===== config.mk =====
export PLATFORM = ihp-sg13g2
export DESIGN_NAME = score_digit_driver
export DESIGN_NICKNAME = d
export VERILOG_FILES = /design/src/rtl/score_digit_driver.sv
export SDC_FILE = /design/constraint.sdc
export NUM_CORES = 1
export LEC_CHECK = 0
export ABC_CLOCK_PERIOD_IN_PS = 1650
export BUFFER_PORTS_ARGS = -buffer_cell sg13g2_buf_1
export CORE_ASPECT_RATIO = 1.1
export CORE_MARGIN = 22
export CORE_UTILIZATION = 55
export CTS_CLUSTER_DIAMETER = 30
export DETAILED_ROUTE_END_ITERATION = 7
export GPL_TIMING_DRIVEN = 0
export PLACE_DENSITY = 0.8
export SYNTH_ARGS = -nofsm -noshare
export SYNTH_HDL_FRONTEND = slang
export SYNTH_SLANG_ARGS = --single-unit

===== constraint.sdc =====
create_clock -name clock_25 -period 1.65 [get_ports clock_25]
set_input_delay 0.33 -clock clock_25 [delete_from_list [all_inputs] [get_ports clock_25]]
set_output_delay 0.33 -clock clock_25 [all_outputs]
set_load 0.005 [all_outputs]

===== src/rtl/score_digit_driver.sv =====
// score_digit_driver
//   Score-side front end of the HUD digit renderer. A sequential
//   double-dabble engine turns the binary score into BCD. The raster
//   position from the VGA controller selects a glyph code and a pixel
//   index for the 10x10 digit ROM. A three-stage aligned pixel enable
//   goes back to the colour mux.
//
// Ports
//   clock_25         pixel clock
//   reset_n          asynchronous reset, active low
//   score            binary score, captured on an accepted score_load
//   score_load       one-cycle conversion request (ignored while busy)
//   busy             conversion in progress
//   digits_bcd       displayed BCD digits, MS nibble = leftmost digit
//   h_count/v_count  current raster column/row
//   selected_number  glyph code to the ROM (0-9, 10 = blank)
//   number_count     glyph pixel index to the ROM, row*10+col
//   number_pixel     ROM pixel bit
//   score_pixel_en   draw score colour for the raster sample 3 cycles back
module score_digit_driver #(
  parameter int SCORE_W = 10,
  parameter int DIGITS  = 3,
  parameter int X0      = 500,
  parameter int Y0      = 20,
  parameter int GAP     = 2
) (
  input  logic                  clock_25,
  input  logic                  reset_n,
  input  logic [SCORE_W-1:0]    score,
  input  logic                  score_load,
  output logic                  busy,
  output logic [4*DIGITS-1:0]   digits_bcd,
  input  logic [9:0]            h_count,
  input  logic [9:0]            v_count,
  output logic [3:0]            selected_number,
  output logic [7:0]            number_count,
  input  logic                  number_pixel,
  output logic                  score_pixel_en
);

  localparam int          PITCH = 10 + GAP;
  localparam int          BW    = 4 * DIGITS;
  localparam int          CW    = $clog2(SCORE_W + 1);
  localparam int unsigned MAXV  = 10**DIGITS - 1;

  typedef enum logic [1:0] {IDLE, SHIFT, DONE} state_t;

  state_t               state_q, state_d;
  logic [SCORE_W-1:0]   bin_q, bin_d;
  logic [BW-1:0]        bcd_q, bcd_d;
  logic [BW-1:0]        adj;
  logic [CW-1:0]        cnt_q, cnt_d;
  logic                 sat_q, sat_d;
  logic [BW-1:0]        digits_q, digits_d;
  logic                 arm_q;

  logic [3:0]           code_arr [DIGITS];
  logic [10:0]          hx, vy;
  logic                 in_glyph;
  logic [3:0]           col, code_c;
  logic [6:0]           idx_c;

  logic [3:0]           sel_q, sel_d;
  logic [6:0]           idx_p1_q, idx_p1_d;
  logic                 vld_p1_q, vld_p1_d;
  logic [7:0]           number_count_q, number_count_d;
  logic                 vld_p2_q, vld_p2_d;
  logic                 en_q, en_d;

  // Add 3 to every BCD nibble that is 5 or more (double-dabble correction).
  function automatic logic [BW-1:0] add3_all(input logic [BW-1:0] b);
    logic [BW-1:0] r;
    r = b;
    for (int i = 0; i < DIGITS; i++) begin
      if (b[4*i +: 4] >= 4'd5) r[4*i +: 4] = b[4*i +: 4] + 4'd3;
    end
    return r;
  endfunction

  // Values too large for the display clamp to all nines.
  function automatic logic [BW-1:0] sat_digits(input logic [BW-1:0] b, input logic sat);
    return sat ? {DIGITS{4'h9}} : b;
  endfunction

  // Conversion FSM
  always_comb begin
    state_d  = state_q;
    bin_d    = bin_q;
    bcd_d    = bcd_q;
    cnt_d    = cnt_q;
    sat_d    = sat_q;
    digits_d = digits_q;
    adj      = add3_all(bcd_q);
    case (state_q)
      IDLE: begin
        // arm_q keeps a load coinciding with the first edge after reset release from starting.
        if (score_load && arm_q) begin
          bin_d   = score;
          bcd_d   = '0;
          cnt_d   = '0;
          sat_d   = (32'(score) > MAXV);
          state_d = SHIFT;
        end
      end
      SHIFT: begin
        // Only DIGITS nibbles are kept: any value that would need more is saturated anyway.
        bcd_d = {adj[BW-2:0], bin_q[SCORE_W-1]};
        bin_d = bin_q << 1;
        cnt_d = cnt_q + 1'b1;
        if (cnt_q == CW'(SCORE_W - 1)) state_d = DONE;
      end
      DONE: begin
        digits_d = sat_digits(bcd_q, sat_q);
        state_d  = IDLE;
      end
      default: state_d = IDLE;
    endcase
  end

  always_ff @(posedge clock_25 or negedge reset_n) begin
    if (!reset_n) begin
      state_q  <= IDLE;
      bin_q    <= '0;
      bcd_q    <= '0;
      cnt_q    <= '0;
      sat_q    <= 1'b0;
      digits_q <= '0;
      arm_q    <= 1'b0;
    end else begin
      state_q  <= state_d;
      bin_q    <= bin_d;
      bcd_q    <= bcd_d;
      cnt_q    <= cnt_d;
      sat_q    <= sat_d;
      digits_q <= digits_d;
      arm_q    <= 1'b1;
    end
  end

  // Glyph codes with leading-zero blanking; the rightmost digit always shows.
  always_comb begin
    logic       lead;
    logic [3:0] nib;
    lead = 1'b0;
    nib  = 4'd0;
    for (int i = 0; i < DIGITS; i++) begin
      code_arr[i] = 4'd10;
      nib = digits_q[4*(DIGITS-1-i) +: 4];
      if (lead || nib != 4'd0 || i == DIGITS - 1) begin
        code_arr[i] = nib;
        lead        = 1'b1;
      end
    end
  end

  // Stage 0: raster position -> digit cell, glyph column and row
  always_comb begin
    hx       = {1'b0, h_count} - 11'(X0);
    vy       = {1'b0, v_count} - 11'(Y0);
    in_glyph = 1'b0;
    col      = 4'd0;
    code_c   = 4'd0;
    // A negative difference shows up as bit 10 set; each cell is matched by range compare.
    if (!hx[10] && !vy[10] && vy < 11'd10) begin
      for (int i = 0; i < DIGITS; i++) begin
        if (hx >= 11'(i*PITCH) && hx < 11'(i*PITCH + 10)) begin
          in_glyph = 1'b1;
          col      = 4'(hx - 11'(i*PITCH));
          code_c   = code_arr[i];
        end
      end
    end
    idx_c = 7'({vy[3:0], 3'b000}) + 7'({vy[3:0], 1'b0}) + 7'(col);
  end

  always_comb begin
    sel_d          = in_glyph ? code_c : 4'd0;
    idx_p1_d       = in_glyph ? idx_c  : 7'd0;
    vld_p1_d       = in_glyph;
    number_count_d = {1'b0, idx_p1_q};
    vld_p2_d       = vld_p1_q;
    en_d           = vld_p2_q & number_pixel;
  end

  always_ff @(posedge clock_25 or negedge reset_n) begin
    if (!reset_n) begin
      sel_q          <= 4'd0;
      idx_p1_q       <= 7'd0;
      vld_p1_q       <= 1'b0;
      number_count_q <= 8'd0;
      vld_p2_q       <= 1'b0;
      en_q           <= 1'b0;
    end else begin
      // Stage 1: code to ROM, index held until the ROM has latched the code
      sel_q          <= sel_d;
      idx_p1_q       <= idx_p1_d;
      vld_p1_q       <= vld_p1_d;
      // Stage 2: index presented alongside the latched glyph
      number_count_q <= number_count_d;
      vld_p2_q       <= vld_p2_d;
      // Stage 3: gated ROM pixel
      en_q           <= en_d;
    end
  end

  assign busy            = (state_q != IDLE);
  assign digits_bcd      = digits_q;
  assign selected_number = sel_q;
  assign number_count    = number_count_q;
  assign score_pixel_en  = en_q;

endmodule


Yosys cells after proc, flatten, opt, wreduce, memory -nomap -nowiden
Cells that the tools add are included.
{ "word_totals": {"register_bits": 63, "input_bits": 34, "out_inout_bits": 26, "wordCells": 85} }
{ "classes": {"addsub": 10, "order_cmp": 10, "n_eq_ne": 5, "mux": 30, "n_bitwise": 1, "n_reduce_logical": 16} }
{ "ops": {"columns": ["op", "count"], "rows": [
  ["4-bit 2-to-1 mux", 14],
  ["12-bit 2-to-1 mux", 2],
  ["12-bit one-hot mux with 2 select lines", 1],
  ["11-bit by 4-bit less-than comparator with 1-bit output (second input constant)", 2],
  ["10-bit one-hot mux with 2 select lines", 1],
  ["4-bit by 3-bit greater-or-equal comparator with 1-bit output (second input constant)", 3],
  ["11-bit by 4-bit greater-or-equal comparator with 1-bit output (second input constant)", 1],
  ["11-bit by 5-bit greater-or-equal comparator with 1-bit output (second input constant)", 1],
  ["11-bit by 5-bit less-than comparator with 1-bit output (second input constant)", 1],
  ["11-bit by 6-bit less-than comparator with 1-bit output (second input constant)", 1],
  ["10-bit by 5-bit subtractor with 11-bit output (second input constant)", 1],
  ["10-bit by 9-bit subtractor with 11-bit output (second input constant)", 1],
  ["10-bit greater-than comparator (second input constant)", 1],
  ["10-bit 2-to-1 mux", 1],
  ["4-bit by 2-bit adder with 4-bit output (second input constant)", 2],
  ["4-bit one-hot mux with 2 select lines", 1],
  ["4-bit nonzero test", 2],
  ["4-bit subtractor (second input constant)", 2],
  ["7-bit by 4-bit adder with 7-bit output", 1],
  ["7-bit by 5-bit adder with 7-bit output", 1],
  ["7-bit 2-to-1 mux", 1],
  ["2-bit AND reduction", 3],
  ["1-bit logical AND", 5],
  ["1-bit 2-to-1 mux", 5],
  ["other kinds (14)", 18]
]} }

Logic depth before layout (Yosys ltp)
Gate-level depths: netlist of the first run.
{ "depth": {"depth_word": 8, "ltp_mapped": 10, "depth_no_buf": 8} }

Worst setup path before layout of the first run
No wires, ideal clock.
{ "synth_timing": {"path_type": "input -> register", "startpoint": "input port h_count[5]", "endpoint": "register idx_p1_q[4]", "setup_time_ns": 0.123, "arrival_ns": 1.302, "required_ns": 1.527, "path_slack_ns": 0.225, "cell_stages": 8, "path_cell_list": "or2_1 -> or4_1 -> or3_2 -> and3_1 -> a221oi_1 -> a21oi_1 -> or3_1 -> a21oi_2"} }
{ "synth_between": {"elab_chain_cells": 8} }
{ "synth_rtl": {"columns": ["item", "line_no", "rtl"], "rows": [
  ["from (decl)", "33", "input logic [9:0] h_count,"],
  ["10-bit by 9-bit subtractor with 11-bit output (*)", "158", "hx = {1'b0, h_count} - 11'(X0);"],
  ["11-bit by 4-bit less-than comparator with 1-bit output (tied with other cells)", "166", "if (hx >= 11'(i*PITCH) && hx < 11'(i*PITCH + 10)) begin"],
  ["4-bit 2-to-1 mux or 1-bit logical AND (tied branches)", "166", null],
  ["4-bit 2-to-1 mux (2 in a row)", "166", null],
  ["4-bit 2-to-1 mux", "164", "if (!hx[10] && !vy[10] && vy < 11'd10) begin"],
  ["7-bit by 4-bit adder with 7-bit output", "173", "idx_c = 7'({vy[3:0], 3'b000}) + 7'({vy[3:0], 1'b0}) + 7'(col);"],
  ["7-bit 2-to-1 mux (*)", "178", "idx_p1_d = in_glyph ? idx_c : 7'd0;"],
  ["via idx_p1_d[4]", "64", "logic [6:0] idx_p1_q, idx_p1_d;"],
  ["to (signal assigned)", "196", "idx_p1_q <= idx_p1_d;"],
  ["to (decl)", "64", null]
]} }
Mark *: on every way through the listed nets, which the timed path passes. The rest lies on a longest branch.
A chain may end at the register's enable or synchronous reset.

Worst setup path after layout of the first run
{ "layout_timing": {"startpoint": "input port v_count[2]", "endpoint": "register idx_p1_q[5]"} }
{ "layout_between": {"elab_chain_cells": 7} }
{ "layout_rtl": {"columns": ["item", "line_no", "rtl"], "rows": [
  ["from (decl)", "34", "input logic [9:0] v_count,"],
  ["10-bit by 5-bit subtractor with 11-bit output (*)", "159", "vy = {1'b0, v_count} - 11'(Y0);"],
  ["branches (longest 5 deep; another with 11-bit by 4-bit less-than comparator with 1-bit output)", null, null],
  ["7-bit 2-to-1 mux (*)", "178", null],
  ["via idx_p1_d[5]", "64", null]
]} }
Mark *: on every way through the listed nets, which the timed path passes.

==> flow_summary.toml, run 1 <==
[power]
clkPwrFrac_pct = 22.9
p_total_uw = 4980
powerDensity_nw_per_um2 = 739
seqPwrFrac_pct = 56.8
ir_worst_vdd_mv = 8.78
p_int_uw = 3760
p_sw_uw = 1210
p_comb_share_pct = 20.3
leakage_uw = 0.255
swShare_pct = 24.4

[clock_tree]
clock-root-buffer = "buf_4"
tritoncts = "built"
cts_sinks = 63
cts_hold_buf = 0
ctsResizeCount = 0
path_clk_slew_ns = 0.03
htreeDepth = 4
postCtsSetupBuffers = 0
cts_inserted_buffers = 17
cts_max_path_buffers = 2
clk_latency_ns = 0.33

[detailed_routing]
metal2Wirelength_um = 5670
dr.pass1.iters = 4
wl_um = 10800
drt-wirelength-per-cell_um = 23.8
num_vias = 2798
drtIter0Drc = 234
wl_metal3_um = 4700
ant_nets = 0
drc = 0
dr_wl_metal4_um = 386
via_per_inst = 6.18

[floorplanning]
core_sq_um = 10300
die_h_um = 151
dieArea_sq_um = 21400
num_io_pins = 60
die_w_um = 141
start_util_pct = 56.0
rows = 28
tap_cells = 0

[sta]
clock_skew_ns = 0.00457
slew_violations = 0
finalCritPeriodShare_pct = 91.6
rsz0062_at_grt = "false"
worst_pin_slew_ns = 0.274
clock.fmax_ghz = 0.662
max-slew-margin-rel_pct = 89.1
finalHoldViolations = 0
fin_crit_ns = 1.51
drv_fanout = 1
setup-violations-final = 0

[logic_synthesis]
syn_nets = 388
yosys.area.top_type = "dfrbpq_1"
synth_top_area_share_pct = 53.7
ys.flop_type = "dfrbpq_1"
ys_seq_area_share_pct = 53.7
netlist_instances = 354
synth.area.top_cells = "dfrbpq_1 (54%), o21ai_1 (6.2%), nand2_1 (5.3%), a21oi_1 (4.6%), a22oi_1 (2.8%)"
yosysWarnings = 1
ys_types = 38
syn_area_per_cell_sq_um = 16.2
mappedNetlistArea_sq_um = 5750
ys_ff_latch = 63

[layout]
final_common_cell = "buf_1"
drive_gt1_share_pct = 6.40
antenna_cells = 0
mostFrequentLayoutCells = "buf_1 (95), dfrbpq_1 (63), nand2_1 (42)"
final_nets = 488
synthToLayoutAreaGrowth_pct = 17.1
final_util_pct = 65.6

[hold_path]
hold_path.class = "in -> reg"

[critical_path]
critPathRequiredTime_ns = 1.86
crit_arrival_ns = 1.72
start_kind = "input pin"
critPathCaptureType = "register"
crit_path_max_fanout = 8
crit_type = "in -> reg"

[run_status]
violations = "max-fanout violations"
outcome = "finished with violations"

[global_routing]
grt_pass1_vias = 2863
grt.overflow.total = 0
grt_max_degree = 17
antenna_found_initial = 0
grt_pass1_wl_um = 17400
grtUsageTotal_pct = 7.23

[placed_design]
hpwl_um = 8430
gp_congestion = 0.522
port_buffers = 57

[run]
cap_violations = 0
metrics by stage:
step	worst slack, ns	hold slack [ns]	area [sq um]	setup TNS (ns)	std cells
2_1_floorplan	0.225	0.184	5750	0	354
3_3_place_gp	-0.421	0.185	6160	-25.68	411
3_5_place_dp	-0.204	0.184	6330	-0.415	435
4_1_cts	0.148	0.125	6730	0	453
5_1_grt	0.0563	0.105	6730	0	453
6_report	0.139	0.141	6730	0	453
routing by layer:
metal	share of wire [%]	track usage, %
Metal3	44	10.8
Metal4	3.6	0.0639
Metal2	53	18.9
Metal5	0	0
state kept, by name, summed over array words and instances (netlist names):
name	count
arm_q	1
bcd_q	12
bin_q	10
cnt_q	4
digits_bcd	12
idx_p1_q	7
number_count	7
sat_q	1
score_pixel_en	1
selected_number	4
state_q	2
vld_p1_q	1
vld_p2_q	1
area by class of cell:
type	count	area, sq um
sequential	63	3090
buffer	16	125
tie	2	14.5
timing repair buffer	81	588
fill	524	3530
clock inverter	1	5.44
inverter	23	125
clock buffer	17	392
multi-input combinational	250	2400
path summary, 6_finish.rpt:
check                            startpoint               to  slack (ns)  cells after the start
worst max-delay path             v_count[2]      idx_p1_q[5]        0.14                     12
worst min-delay path             h_count[0]      idx_p1_q[0]        0.14                      2
worst max register to register   state_q[0]        bcd_q[11]        0.33                      7
worst min register to register  idx_p1_q[4]  number_count[4]        0.19                      0
max in group asynchronous           reset_n  number_count[2]        0.89                      4
min in group asynchronous           reset_n         vld_p2_q        0.48                      3
logic make-up after synthesis:
| kind of cell | count (synthesis) | synth area share (%) |
|---|---|---|
| other cells | 2 | 0.253 |
| simple gates | 145 | 22.5 |
| buf+inv | 39 | 4.36 |
| flops | 63 | 53.7 |
| mux | 2 | 0.663 |
| xor+xnor | 10 | 2.53 |
| compound gates | 93 | 16.0 |
power by group through the flow:
stage                     clock [uW]  combinational, uW  sequential [uW]
after floorplan                    0                681             2780
after global placement             0                911             2830
after detailed placement           0               1000             2840
after CTS                       1160               1020             2820
after global routing            1220               1150             2860
final                           1140               1010             2830
synthesized netlist by cell type, drive strengths merged (7+ instances only):
library cell,number
or2,10
inv,23
nor3,16
buf,16
nand2b,12
xnor2,7
nand2,43
a21oi,32
dfrbpq,63
and2,15
nor2,20
o21ai,39
a22oi,15
critical path: stages:
cell,delay (ns)
buf_4,0.07
buf_1,0.16
nand3_1,0.10
and4_1,0.12
o21ai_1,0.06
buf_2,0.13
buf_1,0.15
nand2b_1,0.11
o21ai_1,0.07
nor4_1,0.22
xor2_1,0.15
nor2_1,0.04
(Power assumes the default switching activity.)
==> run 2: changes to the inputs <==
==> config.mk (replaced) <==
export PLATFORM = ihp-sg13g2
export DESIGN_NAME = score_digit_driver
export DESIGN_NICKNAME = d
export VERILOG_FILES = /design/src/rtl/score_digit_driver.sv
export SDC_FILE = /design/constraint.sdc
export NUM_CORES = 1
export LEC_CHECK = 0
export ABC_CLOCK_PERIOD_IN_PS = 1220
export BUFFER_PORTS_ARGS = -buffer_cell sg13g2_buf_1
export CORE_ASPECT_RATIO = 1.1
export CORE_MARGIN = 22
export CORE_UTILIZATION = 51
export CTS_CLUSTER_DIAMETER = 30
export DETAILED_ROUTE_END_ITERATION = 7
export GPL_TIMING_DRIVEN = 0
export PLACE_DENSITY = 0.78
export SYNTH_ARGS = -nofsm -noshare
export SYNTH_HDL_FRONTEND = slang
export SYNTH_SLANG_ARGS = --single-unit
==> constraint.sdc (replaced) <==
create_clock -name clock_25 -period 1.22 [get_ports clock_25]
set_input_delay 0.244 -clock clock_25 [delete_from_list [all_inputs] [get_ports clock_25]]
set_output_delay 0.244 -clock clock_25 [all_outputs]
set_load 0.005 [all_outputs]
==> flow_summary.toml, run 2 (synthesized netlist as in run 1, its figures left out) <==
[run]
cap_violations = 0

[floorplanning]
die_h_um = 155
dieArea_sq_um = 22600
num_io_pins = 60
rows = 29
tap_cells = 0
core_sq_um = 11000
die_w_um = 145
start_util_pct = 52.0

[clock_tree]
cts_max_path_buffers = 2
cts_inserted_buffers = 17
cts_hold_buf = 0
clk_latency_ns = 0.33
htreeDepth = 4
path_clk_slew_ns = 0.03
clock-root-buffer = "buf_4"
cts_sinks = 63
tritoncts = "built"

[sta]
max-slew-margin-rel_pct = 90.5
drv_fanout = 1
rsz0062_at_grt = "true"
finalHoldViolations = 0
timing.hold.ws_ns = 0.0584
worst_pin_slew_ns = 0.239
slew_violations = 0
clock.fmax_ghz = 0.806
setup-violations-final = 1
fin_crit_ns = 1.24
clock_skew_ns = 0.00132
fin_ws_ns = -0.0203
finalCritPeriodShare_pct = 102

[global_routing]
grt_max_degree = 17
grt.overflow.total = 0
grtUsageTotal_pct = 6.91
grt_pass1_vias = 2791
grt_pass1_wl_um = 17500
antenna_found_initial = 0

[critical_path]
path_cells = "buf_2 > nand2_2 > or4_1 > mux2_2 > and3_1 > a221oi_1 > a21oi_1 > or3_1 > a21oi_2"
critPathCaptureType = "register"
max_stage_delay_ns = 0.23
start_kind = "input pin"
crit_arrival_ns = 1.45
critPathRequiredTime_ns = 1.43
crit_path_max_fanout = 4
cp_slowest_cell = "or4_1"
crit_type = "in -> reg"

[detailed_routing]
dr.pass1.iters = 4
drtIter0Drc = 169
drc = 0
ant_nets = 0
metal2Wirelength_um = 5900
wl_metal3_um = 4920
via_per_inst = 6.22
dr_wl_metal4_um = 567
drt-wirelength-per-cell_um = 24.4
num_vias = 2907
wl_um = 11400

[hold_path]
hold_path.class = "in -> reg"

[placed_design]
dpl_cell_area_sq_um = 6350
hpwl_um = 8600
gp_congestion = 0.571
port_buffers = 57

[layout]
drive_gt1_share_pct = 10.1
fin_area_sq_um = 7010
antenna_cells = 0
mostFrequentLayoutCells = "buf_1 (95), dfrbpq_1 (63), nand2_1 (41)"
fillers = 552
final_nets = 502
synthToLayoutAreaGrowth_pct = 22.1
final_common_cell = "buf_1"

[power]
leakage_uw = 0.297
ir_worst_vdd_mv = 10.2
powerDensity_nw_per_um2 = 967

[run_status]
violations = "max-fanout violations, negative setup slack"
outcome = "finished with violations"
==> run 2: cell type report <==
cell class / count / area [sq um] / area share, %
flip-flops and latches: 63 / 3090 / 44.0
multi-input cells: 250 / 2420 / 34.5
repair buffers: 95 / 835 / 11.9
clock buffers: 17 / 392 / 5.59
plain buffers: 16 / 136 / 1.94
inverters: 23 / 125 / 1.78
tie cells: 2 / 14.5 / 0.207
clock inverters: 1 / 5.44 / 0.0776
==> run 2: worst paths after layout <==
path                             startpoint              end  slack (ns)  cells past startpoint
worst min register to register  idx_p1_q[0]  number_count[0]        0.19                      0
max in group asynchronous           reset_n      idx_p1_q[5]        0.19                      5
min in group asynchronous           reset_n            sat_q        0.24                      2
worst min-delay path             h_count[0]      idx_p1_q[0]        0.06                      2
worst max-delay path             h_count[4]      idx_p1_q[4]       -0.02                      9
worst max register to register   state_q[0]        bcd_q[11]        0.07                      7
==> run 2: repair_timing <==
action                                  in CTS  in global routing
pin swaps                                    4                 16
gates resized for setup                      6                 21
hold endpoints to repair                     0                  0
endpoints found under the setup margin      12                 12
setup buffers                                4                 11
==> run 2: metrics by stage <==
step / TNS [ns] / std cells / total power [uW] / setup slack [ns] / util [%]
floorplan: -0.263 / 354 / 4690 / -0.119 / -
global placement: -49.02 / 411 / 5080 / -0.758 / 55.9
detailed placement: -4.37 / 434 / 5210 / -0.442 / 57.5
CTS: -0.0123 / 456 / 6770 / -0.0123 / 61.4
global route: -0.0347 / 467 / 7110 / -0.0259 / 63.5
finish: -0.0203 / 467 / 6780 / -0.0203 / 63.5
==> run 2: layer usage <==
metal	global-route usage (%)	part of all wire, %	vias to the layer above
Metal5	0	0	-
Metal4	0.0836	5.0	0
Metal3	10.4	43	92
Metal2	18.2	52	1317
Metal1	-	-	1498
==> run 2: worst max-delay path, delay by kind of cell <==
family / cells / cell delay, ns
buffers and inverters: 1 / 0.08
and+or+nand+nor: 4 / 0.58
muxes: 1 / 0.18
AOI/OAI and AO/OA: 3 / 0.36
==> run 2: where the power goes <==
group | switching, uW | internal [uW]
registers | 299 | 3520
logic | 799 | 620
clock network | 551 | 988
total | 1650 | 5130
==> run 3: changes to the inputs <==
--- a/config.mk
+++ b/config.mk
@@ -14,6 +14,7 @@
 export DETAILED_ROUTE_END_ITERATION = 7
 export GPL_TIMING_DRIVEN = 0
 export PLACE_DENSITY = 0.78
+export SETUP_SLACK_MARGIN = 0.4
 export SYNTH_ARGS = -nofsm -noshare
 export SYNTH_HDL_FRONTEND = slang
 export SYNTH_SLANG_ARGS = --single-unit
==> flow_summary.toml, run 3 (synthesized netlist as in run 1, its figures left out) <==
[floorplanning]
die_w_um = 145
dieArea_sq_um = 22600
core_sq_um = 11000
tap_cells = 0
num_io_pins = 60
rows = 29
die_h_um = 155
start_util_pct = 52.0

[detailed_routing]
drc = 0
via_per_inst = 6.38
wl_um = 14400
dr.pass1.iters = 4
drtIter0Drc = 252
drt-wirelength-per-cell_um = 27.5
num_vias = 3329
ant_nets = 0

[critical_path]
crit_path_max_fanout = 5
start_kind = "input pin"
crit_top_cell = "a21oi_2"
path_cells = "buf_8 > nand3_1 > or4_1 > mux2_2 > and3_1 > a221oi_1 > a21oi_2 > or3_1 > a21oi_2"
critPathRequiredTime_ns = 1.43
crit_type = "in -> reg"
critPathCaptureType = "register"
max_stage_delay_ns = 0.24
critPathTopFamily = "simple AND/OR/NAND/NOR gates"
critPathBufInv = 1
crit_arrival_ns = 1.44
cp_slowest_cell = "or4_1"

[clock_tree]
cts_sinks = 63
cts_inserted_buffers = 17
cts_max_path_buffers = 2
htreeDepth = 4
path_clk_slew_ns = 0.03
clk_latency_ns = 0.33
tritoncts = "built"
clock-root-buffer = "buf_4"
cts_hold_buf = 0

[layout]
final_common_cell = "buf_1"
synthToLayoutAreaGrowth_pct = 47.6
drive_gt1_share_pct = 33.0
mostFrequentLayoutCells = "buf_1 (82), dfrbpq_1 (48), buf_2 (43)"
final_nets = 557
stdcell_count = 522
antenna_cells = 0

[sta]
slew_violations = 0
clock.fmax_ghz = 0.809
fin_ws_ns = -0.0161
rsz0062_at_grt = "true"
max-slew-margin-rel_pct = 90.7
fin_crit_ns = 1.24
drv_fanout = 1
finalCritPeriodShare_pct = 101
worst_pin_slew_ns = 0.234
clock_skew_ns = 0.00410
setup-violations-final = 2
finalHoldViolations = 0

[run]
cap_violations = 0

[power]
leakage_uw = 0.253
powerDensity_nw_per_um2 = 977
ir_worst_vdd_mv = 8.77

[placed_design]
dp_slack_ns = -0.476
dp.cells = 435
port_buffers = 57
hpwl_um = 8390
gp_congestion = 0.532

[global_routing]
grt_pass1_vias = 3129
grt_pass1_wl_um = 20700
grt_max_degree = 17
grtUsageTotal_pct = 8.17
antenna_found_initial = 0
grt.overflow.total = 0

[run_status]
outcome = "finished with violations"
violations = "max-fanout violations, negative setup slack"

[hold_path]
hold_path.class = "in -> reg"
## run 3: changes by cell type in the layout (fill, tap and decap cells not counted), sizes merged
cell	previous run	this run
buf	128	183
## run 3: where the power goes
part,switching [uW],internal (uW)
clock network,564,987
logic,1240,1600
registers,339,3550
## run 3: worst reg2reg max path: cells and delay by family, from the launching register on
family	cells	stage delay [ns]
flops	1	0.21
simple gates	2	0.20
buf+inv	4	0.33
compound gates	2	0.13
## run 3: path summary, 6_finish.rpt
| check | startpoint | endpoint | slack, ns | cells past startpoint |
|---|---|---|---|---|
| min reg2reg | idx_p1_q[1] | number_count[1] | 0.19 | 0 |
| max in group asynchronous | reset_n | bcd_q[7] | 0.43 | 5 |
| min | number_pixel | score_pixel_en | 0.07 | 2 |
| min in group asynchronous | reset_n | selected_number[2] | 0.42 | 3 |
| max reg2reg | state_q[0] | bcd_q[11] | 0.21 | 8 |
| max | h_count[8] | idx_p1_q[4] | -0.02 | 9 |
## run 3: area by class of cell
type	instances	area [sq um]
flip-flops and latches	63	3110
inverters	23	127
multi-input cells	250	2640
plain buffers	16	356
clock inverters	1	5.44
fillers	394	2570
repair buffers	150	1830
clock buffers	17	392
tie cells	2	14.5
## run 3: per-layer routing
layer | wire, um | up-vias | GRT usage, %
Metal4 | 1220 | 0 | 0.731
Metal5 | 0 | - | 0
Metal1 | - | 1606 | -
Metal3 | 5260 | 186 | 10.7
Metal2 | 7900 | 1537 | 23.1
## run 3: metrics by stage
stage | utilization, % | TNS, ns | total power [uW] | instance area [sq um] | hold slack [ns]
after floorplan | - | -0.251 | 4730 | 5800 | 0.184
after global placement | 56.2 | -47.92 | 5120 | 6210 | 0.184
after detailed placement | 57.8 | -3.91 | 5240 | 6390 | 0.187
after CTS | 71.2 | 0 | 7750 | 7860 | 0.0582
after global routing | 76.7 | -0.105 | 8610 | 8480 | 0.0442
final | 76.7 | -0.0206 | 8280 | 8480 | 0.0705
## run 3: timing repair
| action | CTS | global route |
|---|---|---|
| setup buffers | 44 | 25 |
| endpoints found under the hold margin | 0 | 0 |
| resized for setup | 120 | 71 |
| endpoints found under the setup margin | 81 | 85 |
| pin swaps | 37 | 44 |
| cloned | 0 | 0 |
